This run uses the ASAP7 PDK with modified .lib files. The gates' delay, capacitance and power values were changed, so the results differ from those of the original ASAP7. The other PDK files (.lef, .gds, wire RC) are unchanged.

===== src/rtl/svm_pkg.sv =====
// Shared types and helpers for the space-vector dwell meter.
package svm_pkg;

  localparam int unsigned TAST_PERIOD_DEF = 10000;
  localparam int unsigned CNT_W           = 15;
  localparam logic [CNT_W-1:0] CNT_MAX    = '1;

  typedef enum logic [2:0] {V0, V1, V2, V7, GAP, ILL} vec_code_e;

  typedef enum logic [2:0] {IDLE, S_V0, A_UP, B_UP, S_V7, B_DN, A_DN} ord_state_e;

  typedef struct packed {
    logic [CNT_W-1:0] t0;
    logic [CNT_W-1:0] t1;
    logic [CNT_W-1:0] t2;
    logic [CNT_W-1:0] t7;
    logic [CNT_W-1:0] period;
  } dwell_s;

  // Line order is {u7, u2, u1, u0}.
  function automatic vec_code_e decode_vec(input logic [3:0] u);
    case (u)
      4'b0000: return GAP;
      4'b0001: return V0;
      4'b0010: return V1;
      4'b0100: return V2;
      4'b1000: return V7;
      default: return ILL;
    endcase
  endfunction

  function automatic logic [CNT_W-1:0] sat_inc(input logic [CNT_W-1:0] c);
    return (c == CNT_MAX) ? c : c + CNT_W'(1);
  endfunction

  // Permitted state changes of the symmetric pattern V0 A B V7 B A V0.
  function automatic logic step_legal(input ord_state_e from_s, input ord_state_e to_s);
    case (from_s)
      S_V0:    return to_s inside {A_UP, B_UP, S_V7};
      A_UP:    return to_s inside {B_UP, S_V7};
      B_UP:    return to_s == S_V7;
      S_V7:    return to_s inside {B_DN, A_DN, S_V0};
      B_DN:    return to_s inside {A_DN, S_V0};
      A_DN:    return to_s == S_V0;
      default: return 1'b0;
    endcase
  endfunction

endpackage


===== src/rtl/svm_order_check.sv =====
// Tracks the switching pattern within a frame and flags out-of-order steps.
module svm_order_check
  import svm_pkg::*;
(
  input  logic      CLK,
  input  logic      RESET_N,
  input  vec_code_e code,
  input  logic      sector_odd,
  input  logic      frame_start,
  input  logic      abort,
  output logic      order_err_c
);

  ord_state_e state_q;
  ord_state_e next_c;
  logic       err_q;
  logic       step_err_c;
  logic       up_c;

  // The observed vector is mapped onto the up or down half depending on where we are.
  always_comb begin
    next_c     = state_q;
    up_c       = state_q inside {S_V0, A_UP, B_UP};
    if (state_q != IDLE) begin
      case (code)
        V0:      next_c = S_V0;
        V7:      next_c = S_V7;
        V1:      next_c = up_c ? (sector_odd ? B_UP : A_UP) : (sector_odd ? B_DN : A_DN);
        V2:      next_c = up_c ? (sector_odd ? A_UP : B_UP) : (sector_odd ? A_DN : B_DN);
        default: next_c = state_q;
      endcase
    end
    step_err_c  = (next_c != state_q) && !step_legal(state_q, next_c);
    order_err_c = err_q | step_err_c;
  end

  always_ff @(posedge CLK) begin
    if (!RESET_N) begin
      state_q <= IDLE;
      err_q   <= 1'b0;
    end else if (abort) begin
      state_q <= IDLE;
      err_q   <= 1'b0;
    end else if (frame_start) begin
      state_q <= S_V0;
      err_q   <= 1'b0;
    end else begin
      state_q <= next_c;
      err_q   <= err_q | step_err_c;
    end
  end

endmodule


===== src/rtl/svm_dwell_meter.sv =====
// Reconstructs per-period dwell times from the one-hot vector lines and checks switching order.
module svm_dwell_meter
  import svm_pkg::*;
#(
  parameter int unsigned TAST_PERIOD = TAST_PERIOD_DEF,
  parameter int unsigned TIMEOUT     = 2 * TAST_PERIOD
) (
  input  logic             CLK,
  input  logic             RESET_N,
  input  logic [2:0]       SECTOR_IN,
  input  logic             U_0,
  input  logic             U_1,
  input  logic             U_2,
  input  logic             U_7,
  output logic [CNT_W-1:0] T_0_OUT,
  output logic [CNT_W-1:0] T_1_OUT,
  output logic [CNT_W-1:0] T_2_OUT,
  output logic [CNT_W-1:0] T_7_OUT,
  output logic [CNT_W-1:0] PERIOD_OUT,
  output logic [2:0]       SECTOR_OUT,
  output logic             VALID,
  output logic             ORDER_ERR,
  output logic             ILLEGAL_ERR,
  output logic             TIMEOUT_ERR
);

  logic [3:0] u_q;
  vec_code_e  code_c;
  vec_code_e  prev_q;
  logic       frame_start_c;
  logic       timeout_c;
  logic       order_err_c;
  logic       active_q;
  logic       ill_q;
  logic [2:0] sector_q;
  dwell_s     cnt_q;
  dwell_s     out_q;

  assign code_c        = decode_vec(u_q);
  assign frame_start_c = (code_c == V0) && (prev_q != V0);
  assign timeout_c     = active_q && !frame_start_c && (32'(cnt_q.period) == TIMEOUT);

  svm_order_check u_order (
    .CLK         (CLK),
    .RESET_N     (RESET_N),
    .code        (code_c),
    .sector_odd  (sector_q[0]),
    .frame_start (frame_start_c),
    .abort       (timeout_c),
    .order_err_c (order_err_c)
  );

  always_ff @(posedge CLK) begin
    if (!RESET_N) begin
      u_q         <= '0;
      prev_q      <= GAP;
      active_q    <= 1'b0;
      ill_q       <= 1'b0;
      sector_q    <= '0;
      cnt_q       <= '0;
      out_q       <= '0;
      SECTOR_OUT  <= '0;
      VALID       <= 1'b0;
      ORDER_ERR   <= 1'b0;
      ILLEGAL_ERR <= 1'b0;
      TIMEOUT_ERR <= 1'b0;
    end else begin
      u_q         <= {U_7, U_2, U_1, U_0};
      prev_q      <= code_c;
      VALID       <= 1'b0;
      TIMEOUT_ERR <= 1'b0;
      if (frame_start_c) begin
        // Close the running frame (if any) and count this cycle as the new frame's first V0 cycle.
        if (active_q) begin
          out_q       <= cnt_q;
          SECTOR_OUT  <= sector_q;
          ORDER_ERR   <= order_err_c;
          ILLEGAL_ERR <= ill_q;
          VALID       <= 1'b1;
        end
        active_q     <= 1'b1;
        sector_q     <= SECTOR_IN;
        ill_q        <= 1'b0;
        cnt_q        <= '0;
        cnt_q.t0     <= CNT_W'(1);
        cnt_q.period <= CNT_W'(1);
      end else if (timeout_c) begin
        TIMEOUT_ERR <= 1'b1;
        active_q    <= 1'b0;
        ill_q       <= 1'b0;
        cnt_q       <= '0;
      end else if (active_q) begin
        cnt_q.period <= sat_inc(cnt_q.period);
        case (code_c)
          V0:      cnt_q.t0 <= sat_inc(cnt_q.t0);
          V1:      cnt_q.t1 <= sat_inc(cnt_q.t1);
          V2:      cnt_q.t2 <= sat_inc(cnt_q.t2);
          V7:      cnt_q.t7 <= sat_inc(cnt_q.t7);
          ILL:     ill_q    <= 1'b1;
          default: ill_q    <= ill_q;
        endcase
      end
    end
  end

  assign T_0_OUT    = out_q.t0;
  assign T_1_OUT    = out_q.t1;
  assign T_2_OUT    = out_q.t2;
  assign T_7_OUT    = out_q.t7;
  assign PERIOD_OUT = out_q.period;

endmodule


===== config.mk =====
export PLATFORM = asap7
export DESIGN_NAME = svm_dwell_meter
export DESIGN_NICKNAME = d
export VERILOG_FILES = /design/src/rtl/svm_pkg.sv /design/src/rtl/svm_order_check.sv /design/src/rtl/svm_dwell_meter.sv
export SDC_FILE = /design/constraint.sdc
export NUM_CORES = 1
export LEC_CHECK = 0
export BC_NLDM_LIB_FILES = /design/modified/asap7sc7p5t_AO_RVT_FF_nldm_211120.lib /design/modified/asap7sc7p5t_INVBUF_RVT_FF_nldm_220122.lib /design/modified/asap7sc7p5t_OA_RVT_FF_nldm_211120.lib /design/modified/asap7sc7p5t_SIMPLE_RVT_FF_nldm_211120.lib /design/modified/asap7sc7p5t_SEQ_RVT_FF_nldm_220123.lib
export BUFFER_PORTS_ARGS = -buffer_cell BUFx2_ASAP7_75t_R
export CAP_MARGIN = 20
export CORE_MARGIN = 1
export CORE_UTILIZATION = 45
export CORNER = BC
export DETAILED_ROUTE_END_ITERATION = 10
export PLACE_DENSITY_LB_ADDON = 0.1
export SETUP_SLACK_MARGIN = 5.0
export SLEW_MARGIN = 20
export SYNTH_ARGS = -nofsm -noshare
export SYNTH_HDL_FRONTEND = slang
export SYNTH_HIERARCHICAL = 1
export SYNTH_MINIMUM_KEEP_SIZE = 0
export SYNTH_SLANG_ARGS = --single-unit

===== constraint.sdc =====
# times in ps, capacitances in fF
create_clock -name CLK -period 380 [get_ports CLK]
set_input_delay 38 -clock CLK [delete_from_list [all_inputs] [get_ports CLK]]
set_output_delay 38 -clock CLK [all_outputs]
set_load 2 [all_outputs]

===== asap7_excerpts/config.mk =====
# Some lines of asap7/config.mk
# The design's config.mk overrides what is set with ?=.
export DONT_USE_CELLS          = *x1p*_ASAP7* *xp*_ASAP7*
export DONT_USE_CELLS          += SDF* ICG*
export IO_PLACER_H             ?= M4
export IO_PLACER_V             ?= M5
export MIN_ROUTING_LAYER       ?= M2
export MIN_CLK_ROUTING_LAYER   ?= M4
export MAX_ROUTING_LAYER       ?= M7

===== asap7_excerpts/tech.lef =====
# Some lines of asap7/lef/asap7_tech_1x_201209.lef
LAYER M2
  TYPE ROUTING ;
  DIRECTION HORIZONTAL ;
  WIDTH 0.018 ;
  PITCH 0.045 0.036 ;
END M2
LAYER M3
  TYPE ROUTING ;
  DIRECTION VERTICAL ;
  PITCH 0.036 ;
  WIDTH 0.018 ;
END M3
LAYER M4
  TYPE ROUTING ;
  DIRECTION HORIZONTAL ;
  PITCH 0.048 ;
  WIDTH 0.024 ;
END M4
LAYER M5
  TYPE ROUTING ;
  DIRECTION VERTICAL ;
  PITCH 0.048 ;
  WIDTH 0.024 ;
END M5
LAYER M6
  TYPE ROUTING ;
  DIRECTION HORIZONTAL ;
  PITCH 0.064 ;
  WIDTH 0.032 ;
END M6
LAYER M7
  TYPE ROUTING ;
  DIRECTION VERTICAL ;
  PITCH 0.064 ;
  WIDTH 0.032 ;
  TYPE ROUTING ;
  DIRECTION VERTICAL ;
END M7
# Some lines of asap7/lef/asap7sc7p5t_28_R_1x_220121a.lef
SITE asap7sc7p5t
  CLASS CORE ;
  SIZE 0.054 BY 0.270 ;
END asap7sc7p5t

===== asap7_excerpts/setRC.tcl =====
# Some lines of asap7/setRC.tcl
# kohm/um and fF/um, for estimates until the routed wires are extracted.
set_layer_rc -layer M2 -resistance 4.62311E-02 -capacitance 1.84542E-01
set_layer_rc -layer M3 -resistance 3.63251E-02 -capacitance 1.53955E-01
set_layer_rc -layer M4 -resistance 2.03083E-02 -capacitance 1.89434E-01
set_layer_rc -layer M5 -resistance 1.93005E-02 -capacitance 1.71593E-01
set_layer_rc -layer M6 -resistance 1.18619E-02 -capacitance 1.76146E-01
set_layer_rc -layer M7 -resistance 1.25311E-02 -capacitance 1.47030E-01
set_wire_rc -signal -resistance 3.23151E-02 -capacitance 1.73323E-01
set_wire_rc -clock -resistance 5.13971E-02 -capacitance 1.44549E-01

===== asap7_excerpts/modified/cells.lib =====
/* modified .lib (not the original values) */
/* Excerpt of the modified library that the flow read. Cells: for some kinds of gate, the type with
   the most total area after synthesis (run 1). Some cells of the worst setup path after synthesis
   (run 1) are included. Some of that path's arcs have their delay table, with only the index points
   near the path's slews and loads. Of an arc's conditions, only those that set its delay on the
   path are kept. The other tables are samples, cut to their first index points. Units and nominal
   conditions, the same in each file, are given once. Other cells, attributes and tables are
   omitted. */
/* /design/modified/asap7sc7p5t_AO_RVT_FF_nldm_211120.lib (modified) */
library (asap7sc7p5t_AO_RVT_FF_nldm_211120) {
  delay_model : table_lookup;
  capacitive_load_unit (1,ff);
  leakage_power_unit : "1pW";
  time_unit : "1ps";
  voltage_unit : "1V";
  nom_voltage : 0.77;
  lu_table_template (delay_template_7x7_x1) {
    variable_1 : input_net_transition;
    variable_2 : total_output_net_capacitance;
  }
  cell (AO21x1_ASAP7_75t_R) {
    area : 0.08748;
    leakage_power () {
      value : 145.987;
    }
    pin (Y) {
      direction : output;
      function : "(A1 * A2) + (B)";
      timing () {
        related_pin : "B";
        timing_sense : positive_unate;
        timing_type : combinational;
        when : "(!A1 * A2)";
        cell_fall (delay_template_7x7_x1) {
          index_1 ("5, 10, 20");
          index_2 ("0.72, 1.44, 2.88");
          values ( \
            "15.2856, 17.5123, 21.3805", \
            "16.4227, 18.6511, 22.5079", \
            "18.5531, 20.8036, 24.6837" \
          );
        }
      }
    }
    pin (A1) {
      direction : input;
      capacitance : 0.74401;
    }
    pin (A2) {
      direction : input;
      capacitance : 0.761008;
    }
    pin (B) {
      direction : input;
      capacitance : 0.761356;
    }
  }
}
/* /design/modified/asap7sc7p5t_INVBUF_RVT_FF_nldm_220122.lib (modified) */
library (asap7sc7p5t_INVBUF_RVT_FF_nldm_211120) {
  lu_table_template (delay_template_7x7_x1) {
    variable_1 : input_net_transition;
    variable_2 : total_output_net_capacitance;
  }
  cell (BUFx2_ASAP7_75t_R) {
    area : 0.0729;
    leakage_power () {
      value : 201.79;
    }
    pin (Y) {
      direction : output;
      function : "A";
    }
    pin (A) {
      direction : input;
      capacitance : 0.617435;
    }
  }
  cell (BUFx3_ASAP7_75t_R) {
    area : 0.08748;
    pin (Y) {
      direction : output;
      function : "A";
      timing () {
        related_pin : "A";
        timing_sense : positive_unate;
        timing_type : combinational;
        cell_fall (delay_template_7x7_x1) {
          index_1 ("10, 20");
          index_2 ("5.76, 11.52");
          values ( \
            "18.8348, 23.8264", \
            "22.0438, 27.0487" \
          );
        }
      }
    }
    pin (A) {
      direction : input;
      capacitance : 0.742059;
    }
  }
  cell (INVx1_ASAP7_75t_R) {
    area : 0.04374;
    leakage_power () {
      value : 58.383;
    }
    pin (Y) {
      direction : output;
      function : "!A";
      timing () {
        related_pin : "A";
        timing_sense : negative_unate;
        timing_type : combinational;
        cell_rise (delay_template_7x7_x1) {
          index_1 ("10, 20, 40");
          index_2 ("2.88, 5.76");
          values ( \
            "18.3788, 29.4742", \
            "23.4685, 34.5697", \
            "31.3034, 44.6886" \
          );
        }
      }
    }
    pin (A) {
      direction : input;
      capacitance : 0.902505;
    }
  }
}
/* /design/modified/asap7sc7p5t_OA_RVT_FF_nldm_211120.lib (modified) */
library (asap7sc7p5t_OA_RVT_FF_nldm_211120) {
  lu_table_template (delay_template_7x7_x1) {
    variable_1 : input_net_transition;
    variable_2 : total_output_net_capacitance;
  }
  power_lut_template (power_template_7x7_x1) {
    variable_1 : input_transition_time;
    variable_2 : total_output_net_capacitance;
  }
  cell (OA211x2_ASAP7_75t_R) {
    area : 0.11664;
    leakage_power () {
      value : 139.535;
    }
    pin (Y) {
      direction : output;
      function : "(A1 * B * C) + (A2 * B * C)";
      timing () {
        related_pin : "B";
        timing_sense : positive_unate;
        timing_type : combinational;
        when : "(A1 * A2 * C)";
        cell_fall (delay_template_7x7_x1) {
          index_1 ("10, 20");
          index_2 ("1.44, 2.88, 5.76");
          values ( \
            "27.6976, 30.6307, 35.306", \
            "30.8878, 33.8251, 38.5022" \
          );
        }
      }
      internal_power () {
        related_pin : "C";
        when : "(!A1 * A2 * B)";
        rise_power (power_template_7x7_x1) {
          index_1 ("5, 10, 20");
          index_2 ("1.44, 2.88, 5.76");
          values ( \
            "0.147541, 0.151398, 0.157335", \
            "0.146173, 0.1499, 0.155887", \
            "0.144475, 0.147623, 0.149459" \
          );
        }
      }
    }
    pin (A1) {
      direction : input;
      capacitance : 0.562813;
    }
    pin (A2) {
      direction : input;
      capacitance : 0.593236;
    }
    pin (B) {
      direction : input;
      capacitance : 0.454498;
    }
    pin (C) {
      direction : input;
      capacitance : 0.465151;
    }
  }
}
/* /design/modified/asap7sc7p5t_SIMPLE_RVT_FF_nldm_211120.lib (modified) */
library (asap7sc7p5t_SIMPLE_RVT_FF_nldm_250407) {
  lu_table_template (delay_template_7x7) {
    variable_1 : input_net_transition;
    variable_2 : total_output_net_capacitance;
  }
  power_lut_template (power_template_7x7) {
    variable_1 : input_transition_time;
    variable_2 : total_output_net_capacitance;
  }
  cell (AND2x2_ASAP7_75t_R) {
    area : 0.08748;
    cell_leakage_power : 122.462;
    leakage_power () {
      value : 122.462;
    }
    pin (Y) {
      direction : output;
      function : "(A * B)";
    }
    pin (A) {
      direction : input;
      capacitance : 0.582493;
    }
    pin (B) {
      direction : input;
      capacitance : 0.594321;
    }
  }
  cell (AND4x1_ASAP7_75t_R) {
    area : 0.10206;
    pin (Y) {
      direction : output;
      function : "(A * B * C * D)";
      timing () {
        related_pin : "B";
        timing_sense : positive_unate;
        timing_type : combinational;
        cell_fall (delay_template_7x7) {
          index_1 ("20, 40, 80, 160");
          index_2 ("0.72, 1.44");
          values ( \
            "17.9988, 20.316", \
            "22.2981, 24.6945", \
            "28.0008, 30.5677", \
            "35.4315, 38.2684" \
          );
        }
      }
    }
    pin (A) {
      direction : input;
      capacitance : 0.677318;
    }
    pin (B) {
      direction : input;
      capacitance : 0.632275;
    }
    pin (C) {
      direction : input;
      capacitance : 0.630474;
    }
    pin (D) {
      direction : input;
      capacitance : 0.648958;
    }
  }
  cell (NAND2x1_ASAP7_75t_R) {
    area : 0.08748;
    cell_leakage_power : 111.725;
    leakage_power () {
      value : 111.725;
    }
    pin (Y) {
      direction : output;
      function : "(!A) + (!B)";
    }
    pin (A) {
      direction : input;
      capacitance : 1.21925;
    }
    pin (B) {
      direction : input;
      capacitance : 1.22102;
    }
  }
  cell (NAND3x1_ASAP7_75t_R) {
    area : 0.16038;
    pin (Y) {
      direction : output;
      function : "(!A) + (!B) + (!C)";
      timing () {
        related_pin : "C";
        timing_sense : negative_unate;
        timing_type : combinational;
        cell_rise (delay_template_7x7) {
          index_1 ("10, 20");
          index_2 ("1.44, 2.88");
          values ( \
            "24.4583, 31.1709", \
            "30.2103, 36.9402" \
          );
        }
      }
    }
    pin (A) {
      direction : input;
      capacitance : 1.60537;
    }
    pin (B) {
      direction : input;
      capacitance : 1.56161;
    }
    pin (C) {
      direction : input;
      capacitance : 1.50675;
    }
  }
  cell (NOR2x1_ASAP7_75t_R) {
    area : 0.08748;
    cell_leakage_power : 81.6538;
    leakage_power () {
      value : 81.6538;
    }
    pin (Y) {
      direction : output;
      function : "(!A * !B)";
      timing () {
        related_pin : "B";
        timing_sense : negative_unate;
        timing_type : combinational;
        cell_fall (delay_template_7x7) {
          index_1 ("40, 80, 160");
          index_2 ("0.72, 1.44, 2.88");
          values ( \
            "14.4511, 18.872, 26.0096", \
            "18.4167, 24.2332, 33.6162", \
            "23.7254, 31.3937, 43.6528" \
          );
        }
      }
    }
    pin (A) {
      direction : input;
      capacitance : 1.15481;
    }
    pin (B) {
      direction : input;
      capacitance : 1.17044;
    }
  }
  cell (OR3x1_ASAP7_75t_R) {
    area : 0.08748;
    cell_leakage_power : 93.1926;
    leakage_power () {
      value : 93.1926;
    }
    pin (Y) {
      direction : output;
      function : "(A) + (B) + (C)";
      timing () {
        related_pin : "B";
        timing_sense : positive_unate;
        timing_type : combinational;
        cell_fall (delay_template_7x7) {
          index_1 ("5, 10");
          index_2 ("0.72, 1.44");
          values ( \
            "29.9784, 33.979", \
            "31.6287, 35.6189" \
          );
        }
      }
      internal_power () {
        related_pin : "C";
        rise_power (power_template_7x7) {
          index_1 ("5, 10");
          index_2 ("0.72, 1.44, 2.88");
          values ( \
            "0.229136, 0.236634, 0.242789", \
            "0.223432, 0.229394, 0.236456" \
          );
        }
      }
    }
    pin (A) {
      direction : input;
      capacitance : 0.777897;
    }
    pin (B) {
      direction : input;
      capacitance : 0.729693;
    }
    pin (C) {
      direction : input;
      capacitance : 0.769059;
    }
  }
  cell (XNOR2x2_ASAP7_75t_R) {
    area : 0.16038;
    cell_leakage_power : 234.635;
    leakage_power () {
      value : 234.635;
    }
    pin (Y) {
      direction : output;
      function : "(A * B) + (!A * !B)";
      timing () {
        related_pin : "A";
        timing_sense : non_unate;
        timing_type : combinational;
        cell_rise (delay_template_7x7) {
          index_1 ("5, 10, 20");
          index_2 ("1.44, 2.88, 5.76");
          values ( \
            "29.2368, 32.4338, 38.1736", \
            "30.8659, 34.0705, 39.8046", \
            "33.7172, 36.9177, 42.6666" \
          );
        }
      }
    }
    pin (A) {
      direction : input;
      capacitance : 1.0606;
    }
    pin (B) {
      direction : input;
      capacitance : 0.994053;
    }
  }
}
/* /design/modified/asap7sc7p5t_SEQ_RVT_FF_nldm_220123.lib (modified) */
library (asap7sc7p5t_SEQ_RVT_FF_nldm_220123) {
  lu_table_template (delay_template_7x7) {
    variable_1 : input_net_transition;
    variable_2 : total_output_net_capacitance;
  }
  power_lut_template (passive_power_template_7x1) {
    variable_1 : input_transition_time;
  }
  cell (DFFHQNx1_ASAP7_75t_R) {
    area : 0.2916;
    leakage_power () {
      value : 212.484;
    }
    pin (QN) {
      direction : output;
      function : "IQN";
      timing () {
        related_pin : "CLK";
        timing_sense : non_unate;
        timing_type : rising_edge;
        cell_fall (delay_template_7x7) {
          index_1 ("5, 10");
          index_2 ("0.72, 1.44, 2.88");
          values ( \
            "44.1428, 49.0309, 56.9447", \
            "46.232, 51.1244, 59.0402" \
          );
        }
      }
    }
    pin (CLK) {
      direction : input;
      capacitance : 0.626412;
      internal_power () {
        when : "(!D * !QN)";
        fall_power (passive_power_template_7x1) {
          index_1 ("5, 10");
          values ( \
            "0.503657, 0.499592" \
          );
        }
      }
    }
    pin (D) {
      direction : input;
      capacitance : 0.74562;
    }
    ff (IQN,IQNN) {
      clocked_on : "CLK";
      next_state : "!D";
    }
  }
}

(results with the modified .lib)
# --- After elaboration in Yosys (flattened, before gate mapping) ---
# Index checks and enable logic that the tools add are counted.
word_totals:
  regBits: 173
  out_inout_bits: 82
  word_cells: 124
op_classes:
  n_addsub: 5
  n_eq_ne: 29
  mux: 27
  bitwise_logic: 7
  reduce_logical: 31
ops:
  columns: ["op", "count"]
  rows:
  - ["two-way mux 61 bit", 3]
  - ["two-way mux 15 bit", 7]
  - ["== test 15 bit, second input constant", 6]
  - ["adder 15 x 1 -> 15 bit, second input constant", 5]
  - ["== test 3 bit, second input constant", 7]
  - ["nonzero test 3 bit", 7]
  - ["== test 3 x 2 -> 1 bit, second input constant", 6]
  - ["one-hot mux 3 bit (5 select lines)", 1]
  - ["AND reduction 3 bit", 5]
  - ["one-hot mux 3 bit (4 select lines)", 1]
  - ["AND reduction 2 bit", 5]
  - ["== test 3 x 1 -> 1 bit, second input constant", 3]
  - ["two-way mux 1 bit", 9]
  - ["two-way mux 3 bit", 3]
  - ["!= test 3 bit, second input constant", 2]
  - ["NOT 1 bit", 6]
  - ["one-hot mux 1 bit (6 select lines)", 1]
  - ["nonzero test 2 bit", 3]
  - ["== test 4 x 1 -> 1 bit, second input constant", 1]
  - ["== test 4 x 2 -> 1 bit, second input constant", 1]
  - ["== test 4 x 3 -> 1 bit, second input constant", 1]
  - ["== test 4 bit, second input constant", 1]
  - ["logical AND 1 bit", 4]
  - ["zero test 4 bit", 1]
  - ["other kinds (7)", 10]

# --- Depth between registers and ports, before layout ---
# Gate-level depths: netlist (run 1).
logic_depth:
  ltp_word: 11
  mapped_depth: 12
  mapped_depth_nobuf: 10

# --- Cells and area by module ---
# The synthesis (run 1) kept the hierarchy.
modules_own_cells:
  columns: ["mod", "n_inst", "cells_per_inst", "area_each_um2"]
  rows:
  - ["svm_dwell_meter", 1, 864, 110.210]
  - ["svm_order_check", 1, 62, 7.159]

# --- Least setup slack after synthesis (run 1) ---
# No wires, ideal clock.
synth_timing:
  kind: "reg2reg"
  startpoint: "register u_q[2]"
  endpoint: "register ORDER_ERR"
  setup_ps: 14.5
  t_arrival_ps: 353.4
  t_required_ps: 365.5
  setup_slack_ps: 12.1
  path_stages_with_launch: 12
  path_buffers: 1
  period_less_slack_ps: 367.9
  cell_sequence: "DFFHQNx1 -> BUFx3 -> NAND3x1 -> NOR2x1 -> AO21x1 -> INVx1 -> INVx1 -> AND4x1 -> OR4x1 -> OA21x2 -> OR3x1 -> OA211x2"
synth_via:
  elab_chain_cells: 11
  elab_cells_between_ends: 29
synth_lines:
  columns: ["element", "line_no", "source"]
  rows:
  - ["start: declaration", "svm_dwell_meter.sv:27", "logic [3:0] u_q;"]
  - ["start signal: assignment", "svm_dwell_meter.sv:68", "u_q <= {U_7, U_2, U_1, U_0};"]
  - ["== test 4 bit (tied with other cells)", "svm_pkg.sv:22", "case (u)"]
  - ["one-hot mux 3 bit (5 select lines) (*)", "svm_pkg.sv:22", null]
  - ["net code_c[2]", "svm_dwell_meter.sv:28", "vec_code_e code_c;"]
  - ["== test 3 x 2 -> 1 bit (tied with other cells)", "svm_order_check.sv:25", "case (code)"]
  - ["one-hot mux 3 bit (4 select lines) (*)", "svm_order_check.sv:25", null]
  - ["two-way mux 3 bit (*)", "svm_order_check.sv:24", "if (state_q != IDLE) begin"]
  - ["== test 3 bit (tied with other cells)", "svm_pkg.sv:42", "S_V7: return to_s inside {B_DN, A_DN, S_V0};"]
  - ["nonzero test 3 bit (tied with other cells)", "svm_pkg.sv:42", null]
  - ["one-hot mux 1 bit (6 select lines)", "svm_pkg.sv:38", "case (from_s)"]
  - ["zero test 1 bit", "svm_order_check.sv:33", "step_err_c = (next_c != state_q) && !step_legal(state_q, next_c);"]
  - ["logical AND 1 bit (*)", "svm_order_check.sv:33", null]
  - ["bitwise OR 1 bit (*)", "svm_order_check.sv:34", "order_err_c = err_q | step_err_c;"]
  - ["net order_err_c", "svm_dwell_meter.sv:32", "logic order_err_c;"]
  - ["end signal: assignment", "svm_dwell_meter.sv:77", "ORDER_ERR <= order_err_c;"]
  - ["end: declaration", "svm_dwell_meter.sv:22", "output logic ORDER_ERR,"]
# Mark *: on every way through the listed nets, which the timed path passes. The rest lies on a longest branch.
# A chain may end at the register's enable or synchronous reset.

# --- Worst setup path in the final report (run 1) ---
# Same ends and word-level chain as after synthesis.

# --- The excerpt's cells in the synthesized netlist (run 1) ---
synth_cells_by_type:
  columns: ["cell_type", "count", "area_um2"]
  rows:
  - ["DFFHQNx1", 173, 50.447]
  - ["OA211x2", 113, 13.180]
  - ["OR3x1", 100, 8.748]
  - ["INVx1", 176, 7.698]
  - ["XNOR2x2", 21, 3.368]
  - ["BUFx2", 44, 3.208]
  - ["NAND2x1", 35, 3.062]
  - ["AND2x2", 32, 2.799]
  - ["NOR2x1", 17, 1.487]
  - ["AO21x1", 15, 1.312]
  - ["BUFx3", 11, 0.962]
  - ["AND4x1", 6, 0.612]
  - ["NAND3x1", 1, 0.160]
  - ["other types (25)", 182, 20.325]
  - ["total", 926, 117.369]

# --- Cell delays on the worst setup path before layout (run 1) ---
# No wires, ideal clock.
synth_launch:
  kind: "reg2reg"
  launch_clock_arrival_ps: 0.0
synth_arcs:
  columns: ["cell_type", "arc", "edges", "input_slew_ps", "load_cap_fF", "arc_delay_ps", "t_out_ps"]
  rows:
  - ["DFFHQNx1", "CLK->QN", "rise->fall", 0.0, 0.74, 42.2, 42.2]
  - ["BUFx3", "A->Y", "fall->fall", 17.8, 8.35, 23.6, 65.8]
  - ["NAND3x1", "C->Y", "fall->rise", 17.7, 2.53, 34.0, 99.8]
  - ["NOR2x1", "B->Y", "rise->fall", 44.1, 0.76, 15.1, 114.9]
  - ["AO21x1", "B->Y", "fall->fall", 17.4, 2.85, 24.1, 139.0]
  - ["INVx1", "A->Y", "fall->rise", 17.6, 5.34, 31.7, 170.7]
  - ["INVx1", "A->Y", "rise->fall", 50.3, 5.12, 39.9, 210.6]
  - ["AND4x1", "B->Y", "fall->fall", 51.1, 0.75, 24.0, 234.5]
  - ["OR4x1", "D->Y", "fall->fall", 8.7, 1.21, 43.7, 278.2]
  - ["OA21x2", "A1->Y", "fall->fall", 19.6, 0.73, 19.3, 297.6]
  - ["OR3x1", "B->Y", "fall->fall", 6.6, 0.45, 29.0, 326.6]
  - ["OA211x2", "B->Y", "fall->fall", 11.7, 0.74, 26.8, 353.4]
synth_capture:
  t_arrival_ps: 353.4
  t_required_ps: 365.5
  setup_slack_ps: 12.1

(results with the modified .lib)
==> key figures, run 1 <==
Outcome
  • Status: complete, no violations

Critical path
  • Slowest CP cell: DFFHQNx1
  • CP Launch Type: flop
  • RR Endpoint: ORDER_ERR
  • Largest delay contributor family on the critical path: simple AND/OR/NAND/NOR gates
  • Setup crit end kind: flop
  • CP max stage delay: 60 ps
  • CP max FO: 8
  • CP Class: flop to flop
  • Flop2flop setup slack: 20 ps
  • CP Data Required Time: 445 ps
  • Worst reg2reg path startpoint: u_q[2]
  • Worst Path Buf+Inv: 1
  • Critical path cell sequence: BUFx3 > XOR2x2 > AND3x1 > NAND2x1 > OR3x1 > OA211x2 > AO21x1 > OA21x2 > OR3x1 > OA211x2
  • Worst Reg-to-Reg Cells: 10
  • Data arrival, critical path: 426 ps

Drt
  • M4 routed WL: 148 um
  • 1st-iter DRT viols: 172
  • Post-DR vias/cell: 6.980
  • DR WL M3: 990 um
  • Vias after detailed routing: 8034
  • M2 Wirelength: 967 um
  • Wire length per cell: 1.873 um
  • Drt first pass iters: 4
  • Drt total wl: 2.156 mm
  • Residual DRC: 0
  • Routed Antenna Nets: 0

CTS
  • Post CTS Setup Buffer Count: 0
  • Worst-skew pair later-pin latency: 69 ps
  • H-Tree Level Count: 4
  • CTS root buf: BUFx4
  • Clk sinks: 173
  • CTS resizes: 0
  • Clock buffer depth: 2
  • Clock-pin slew on the worst setup and hold paths: 16 ps
  • Clock buffer count from CTS: 17
  • CTS tree: done
  • Hold-fix buffer count after cts: 8

Final layout
  • Antenna cells: 0
  • Post-route cell area: 131.2 sq um
  • Most frequent cells in the layout: INVx1 (176), DFFHQNx1 (172), OA211x2 (113)
  • Ratio of cells with drive above 1 in the final layout: 37.27%
  • Fill cells: 1419
  • Most common cell after layout, fill and taps aside: INVx1
  • Syn-to-layout area delta: 11.79%
  • Nets: 1029
  • Final core utilization: 51.18%

Floorplan
  • IO Count: 91
  • Cell row count: 59
  • Die X-Extent: 18.15 um
  • Chip height: 18.15 um
  • Core area: 256.3 sq um
  • Initial Utilization: 45.79%
  • Die area: 329.4 sq um

GRT
  • Total GRT Usage: 8.154%
  • Grt peak-use layer: M2
  • Largest net degree at the start of global routing: 56
  • Gr ovfl total: 0
  • M2 GRT Util: 20.20%
  • First-pass GRT wire length: 3.542 mm
  • Global Route M4 Usage: 2.544%
  • M3 Track Usage GR: 15.41%
  • Vias in the first global route: 7443

Synthesis
  • Cells after Synth: 926
  • Post-Syn Area: 117.4 sq um
  • Seq/Total Area, Yosys: 42.98%
  • Yosys warns: 33
  • Post-synthesis register bit count: 173
  • Mapped Avg Cell Area: 0.1267 sq um
  • Syn_nets: 935
  • Ys flop type: DFFHQNx1
  • Yosys cell types: 38
  • Share of flip-flops with an asynchronous set or reset: 0%

Timing
  • Achievable Freq: 2775 MHz
  • Hold_ws: 2.976 ps
  • Worst clock skew: 5.128 ps
  • Worst rel slew slack: 63.28%
  • Worst-Margin Slew: 117.5 ps
  • Fin crit period: 360.4 ps
  • Final setup violation count: 0
  • Period utilization: 94.85%
  • Final Hold Fails: 0
  • RSZ-0062 raised after global routing: false
  • TNS Setup: 0 ps
  • Slew Limit Fails: 0

Power
  • Total power: 1108 uW
  • Worst vdd ir: 3.528 mV
  • Static Leak: 0.1342 uW
  • Pwr dens: 8445 mW/mm^2

Worst hold path
  • Hold depth: 4
  • Hold_sp: U_2
  • HP Class: input port to flop
  • Hold endpoint: u_q[2]

Flow run
  • Max-cap violations: 0

Placed design
  • Hpwl dp: 1.501 mm
  • Number of port buffers: 90
  • Post-DP Area: 125.7 sq um
  • Routability Congestion: 0.5413
## registers in the layout, indices dropped and copies added (netlist names), 3 cells and up
signal and cells:
T_7_OUT 15, PERIOD_OUT 15, T_1_OUT 15, u_q 4
prev_q 3, cnt_q 75, T_0_OUT 15, T_2_OUT 15
u_order/state_q 3, sector_q 3, SECTOR_OUT 3
## routing by layer
| metal | part of all wire (%) | vias up |
|---|---|---|
| M7 | 0 | - |
| M4 | 6.9 | 66 |
| M2 | 45 | 4346 |
| M5 | 2.3 | 0 |
| M1 | - | 3318 |
| M3 | 46 | 304 |
| M6 | 0 | 0 |
## worst min-delay path, delay by kind of cell
kind	cells	cell delay [ps]
buf+inv	3	35
simple gates	1	15
## cells in the mapped netlist (2+ instances only)
cell type | number | share of area, %
OR2x2 | 21 | 1.6
AOI21x1 | 7 | 0.70
AND2x2 | 32 | 2.4
AND5x1 | 5 | 0.50
INVx2 | 3 | 0.15
BUFx6f | 2 | 0.25
XNOR2x2 | 21 | 2.9
BUFx2 | 44 | 2.7
AOI221x1 | 3 | 0.52
INVx3 | 2 | 0.12
OAI21x1 | 35 | 3.5
OA211x2 | 113 | 11
NOR3x1 | 4 | 0.55
OR3x2 | 2 | 0.17
OR5x1 | 12 | 1.2
OA21x2 | 15 | 1.3
OA31x2 | 2 | 0.37
OR3x1 | 100 | 7.5
NAND2x1 | 35 | 2.6
DFFHQNx1 | 173 | 43
AND3x1 | 28 | 2.1
NOR2x1 | 17 | 1.3
BUFx3 | 11 | 0.82
XOR2x2 | 2 | 0.27
INVx1 | 176 | 6.6
AND4x1 | 6 | 0.52
AO21x1 | 15 | 1.1
OR4x1 | 30 | 2.6
## report_power, final
group / internal [uW] / switching (uW)
sequential: 480 / 5.86
clock: 205 / 337
combinational: 25.0 / 54.5
total: 710 / 398
## layout make-up
type                    instances  area, sq um  area share [%]
clock buffers                  18        3.470           2.645
clock inverters                14        1.268          0.9668
inverters                     181        8.019           6.112
multi-input cells             514        54.19           41.30
flip-flops and latches        173        50.46           38.46
well taps                     118        3.441           2.623
repair buffers                133        10.35           7.890
## kinds of logic (layout without fill, tap and decap cells)
family | after synthesis | count (layout) | synth area share [%]
AO/OA/AOI/OAI | 195 | 195 | 19.48
AND/OR/NAND/NOR | 296 | 296 | 23.54
XOR/XNOR | 23 | 23 | 3.143
buffers and inverters | 239 | 346 | 10.86
flip-flops | 173 | 173 | 42.98
## through the flow
stage / worst slack (ps) / std cells
finish: 19.58 / 1151
global route: 9.035 / 1151
CTS: 22.02 / 1149
detailed placement: 14.99 / 1109
global placement: 16.49 / 1109
floorplan: 12.07 / 926
## worst max-delay path by stage
| stage | start | slack, ps | cells after the start | endpoint |
|---|---|---|---|---|
| 5_1_grt | u_q[1] | 9 | 10 | ORDER_ERR |
| 4_1_cts | u_q[2] | 22 | 10 | ORDER_ERR |
| 6_report | u_q[2] | 20 | 10 | ORDER_ERR |
| 2_1_floorplan | u_q[2] | 12 | 11 | ORDER_ERR |
| 3_3_place_gp | u_q[2] | 16 | 10 | ORDER_ERR |
| 3_5_place_dp | u_q[2] | 15 | 10 | ORDER_ERR |
No activity file was read; power rests on OpenSTA's default activity.
==> run 2, diff against run 1 <==
- ABC_AREA: not set -> 1
- ABC_CLOCK_PERIOD_IN_PS: not set -> 380
- CORE_ASPECT_RATIO: not set -> 0.7
(results with the modified .lib)
==> run 2 against run 1 <==
Flip-flop and latch count did not move; total power decreased by 0.62%; final cell count is 12% higher; synthesized cell count is 17% higher; critical path depth increased by 2.
==> key figures, run 2 <==
Drt
  • DR WL M3: 1.087 mm
  • Vias after detailed routing: 9012
  • Drt first pass iters: 3
  • 1st-iter DRT viols: 132
  • Post-DR vias/cell: 7.019
  • Residual DRC: 0
  • Drt total wl: 2.544 mm
  • M4 routed WL: 163 um
  • Wire length per cell: 1.981 um
  • M2 Wirelength: 1.222 mm
  • Routed Antenna Nets: 0

CTS
  • CTS root buf: BUFx4
  • Clock-pin slew on the worst setup and hold paths: 15 ps
  • Post CTS Setup Buffer Count: 0
  • Clk sinks: 173
  • Clock buffer depth: 2
  • CTS tree: done
  • H-Tree Level Count: 4
  • Worst-skew pair later-pin latency: 70 ps
  • Clock buffer count from CTS: 17

Critical path
  • Flop2flop setup slack: 33 ps
  • CP max FO: 5
  • CP Class: flop to flop
  • Setup crit end kind: flop
  • CP Launch Type: flop
  • Worst reg2reg path startpoint: u_q[2]
  • RR Endpoint: ORDER_ERR
  • Worst Reg-to-Reg Cells: 12
  • CP Data Required Time: 438 ps
  • Data arrival, critical path: 405 ps

Worst hold path
  • HP Class: input port to flop
  • Hold_sp: U_0
  • Hold depth: 4
  • Hold endpoint: u_q[0]

Final layout
  • Ratio of cells with drive above 1 in the final layout: 35.91%
  • Nets: 1176
  • Most common cell after layout, fill and taps aside: DFFHQNx1
  • Syn-to-layout area delta: 9.427%
  • Fill cells: 1614
  • Antenna cells: 0
  • Most frequent cells in the layout: DFFHQNx1 (173), INVx1 (171), OA21x2 (162)
  • Biggest register: cnt_q
  • Flip-flop count of the largest register after layout: 75

Synthesis
  • Seq/Total Area, Yosys: 37.75%
  • Ys flop type: DFFHQNx1
  • Mapped Avg Cell Area: 0.1238 sq um
  • Largest area contributor in the netlist: DFFHQNx1
  • Cells after Synth: 1079
  • Ranking of synthesized cells by area: DFFHQNx1 (38%), OA21x2 (12%), OAI21x1 (7.7%)
  • Post-synthesis register bit count: 173
  • Yosys cell types: 30
  • Post-Syn Area: 133.6 sq um
  • Post-synth top area share: 37.75%
  • Most frequent cell after synthesis: DFFHQNx1
  • Syn_nets: 1088
  • Yosys warns: 33
  • Synth top cells by count: DFFHQNx1 (173), INVx1 (171), OA21x2 (162)
  • Share of flip-flops with an asynchronous set or reset: 0%

Timing
  • Worst-Margin Slew: 145.5 ps
  • Final setup violation count: 0
  • Fin crit period: 347.1 ps
  • Period utilization: 91.34%
  • Final WS setup: 32.91 ps
  • Achievable Freq: 2881 MHz
  • Worst clock skew: 6.951 ps
  • Final Hold Fails: 0
  • RSZ-0062 raised after global routing: false
  • TNS Setup: 0 ps
  • Hold_ws: 3.802 ps
  • Slew Limit Fails: 0
  • Worst rel slew slack: 54.54%

Floorplan
  • Cell row count: 53
  • IO Count: 91
  • Chip height: 16.42 um
  • Core area: 293.6 sq um
  • Die X-Extent: 22.60 um
  • Initial Utilization: 45.51%
  • Die area: 371.0 sq um

GRT
  • Largest net degree at the start of global routing: 90
  • First-pass GRT wire length: 4.146 mm
  • Gr ovfl total: 0
  • Total GRT Usage: 8.637%
  • Vias in the first global route: 8234

Power
  • Comb power frac: 9.1%
  • Static Leak: 0.1516 uW
  • Sw Pwr: 372.7 uW
  • Worst vdd ir: 2.977 mV
  • Pwr dens: 7531 mW/mm^2
  • Switch share: 33.85%
  • Clock power share: 46.5%
  • Sequential fraction of design power: 44.4%
  • Pint: 728.3 uW
  • Total power: 1101 uW

Placed design
  • Pre-CTS setup slack: 32.44 ps
  • Routability Congestion: 0.5466
  • Number of port buffers: 90
  • Hpwl dp: 1.750 mm

Outcome
  • Status: complete, no violations

Flow run
  • Max-cap violations: 0
==> run 2: changes by cell type in the layout (fill, tap and decap cells not counted), sizes merged, moves of 53 or more <==
cell,change
OR3,-102
AOI21,+80
AND3,+58
OA211,-113
NOR2,+69
OAI21,+53
OA21,+147
==> run 2: timing repair <==
action	4_1_cts	5_1_grt
hold buffers	14	2
endpoints found under the hold margin	7	2
gates resized for setup	0	0
==> run 2: final cells by class <==
cell class / instances / area [sq um] / share of cell area (%)
clock inverter: 6 / 0.4228 / 0.2892
tap: 106 / 3.091 / 2.114
timing repair buffer: 126 / 9.827 / 6.721
clock buffer: 24 / 4.155 / 2.842
sequential: 173 / 50.45 / 34.50
inverter: 184 / 8.311 / 5.684
multi-input combinational: 665 / 69.97 / 47.85
==> run 2: through the flow <==
step                      cell area, sq um  util, %  cells
after floorplan                      133.6        -   1079
after global placement               140.3    47.79   1237
after detailed placement             140.5    47.84   1238
after CTS                            146.1    49.75   1282
after global routing                 146.2    49.80   1284
final                                146.2    49.80   1284
==> run 2: per-layer routing <==
layer,GRT usage [%],part of all wire (%),vias to the layer above
M1,-,-,3703
M2,22.75,48,4906
M3,14.99,43,318
M4,2.584,6.4,85
M5,2.213,2.8,0
M6,0,0,0
M7,0,0,-
==> run 2: power groups by stage <==
stage,Combinational [uW],Clock (uW),Sequential [uW]
floorplan,85.7,0,504
global placement,98.1,0,505
detailed placement,98.5,0,505
CTS,101,521,489
global route,106,539,489
finish,100,512,489
==> run 2: cell families after synthesis <==
logic type	count (synthesis)	share of synthesized area [%]
AO/OA/AOI/OAI	385	31.93
AND/OR/NAND/NOR	275	19.83
buffers and inverters	241	9.896
flip-flops	173	37.75
XOR/XNOR	5	0.6001
==> run 2: worst max path at each step <==
stage / start / to / slack (ps) / cells past startpoint
finish: u_q[2] / ORDER_ERR / 33 / 12
detailed placement: u_q[2] / ORDER_ERR / 32 / 12
CTS: u_q[2] / ORDER_ERR / 37 / 12
global route: u_q[2] / ORDER_ERR / 22 / 12
global placement: u_q[2] / ORDER_ERR / 35 / 12
floorplan: u_q[3] / ORDER_ERR / 25 / 13
==> run 2: critical path, cell delays in order, from the launching register on <==
cell and delay [ps]:
DFFHQNx1 79, NAND2x2 30, AO21x1 24, NOR2x1 16, NOR2x1 30, INVx2 33
OAI21x1 16, AOI21x1 22, NOR3x1 17, NOR2x1 22, NOR2x1 16, OAI21x1 10
OA21x2 17
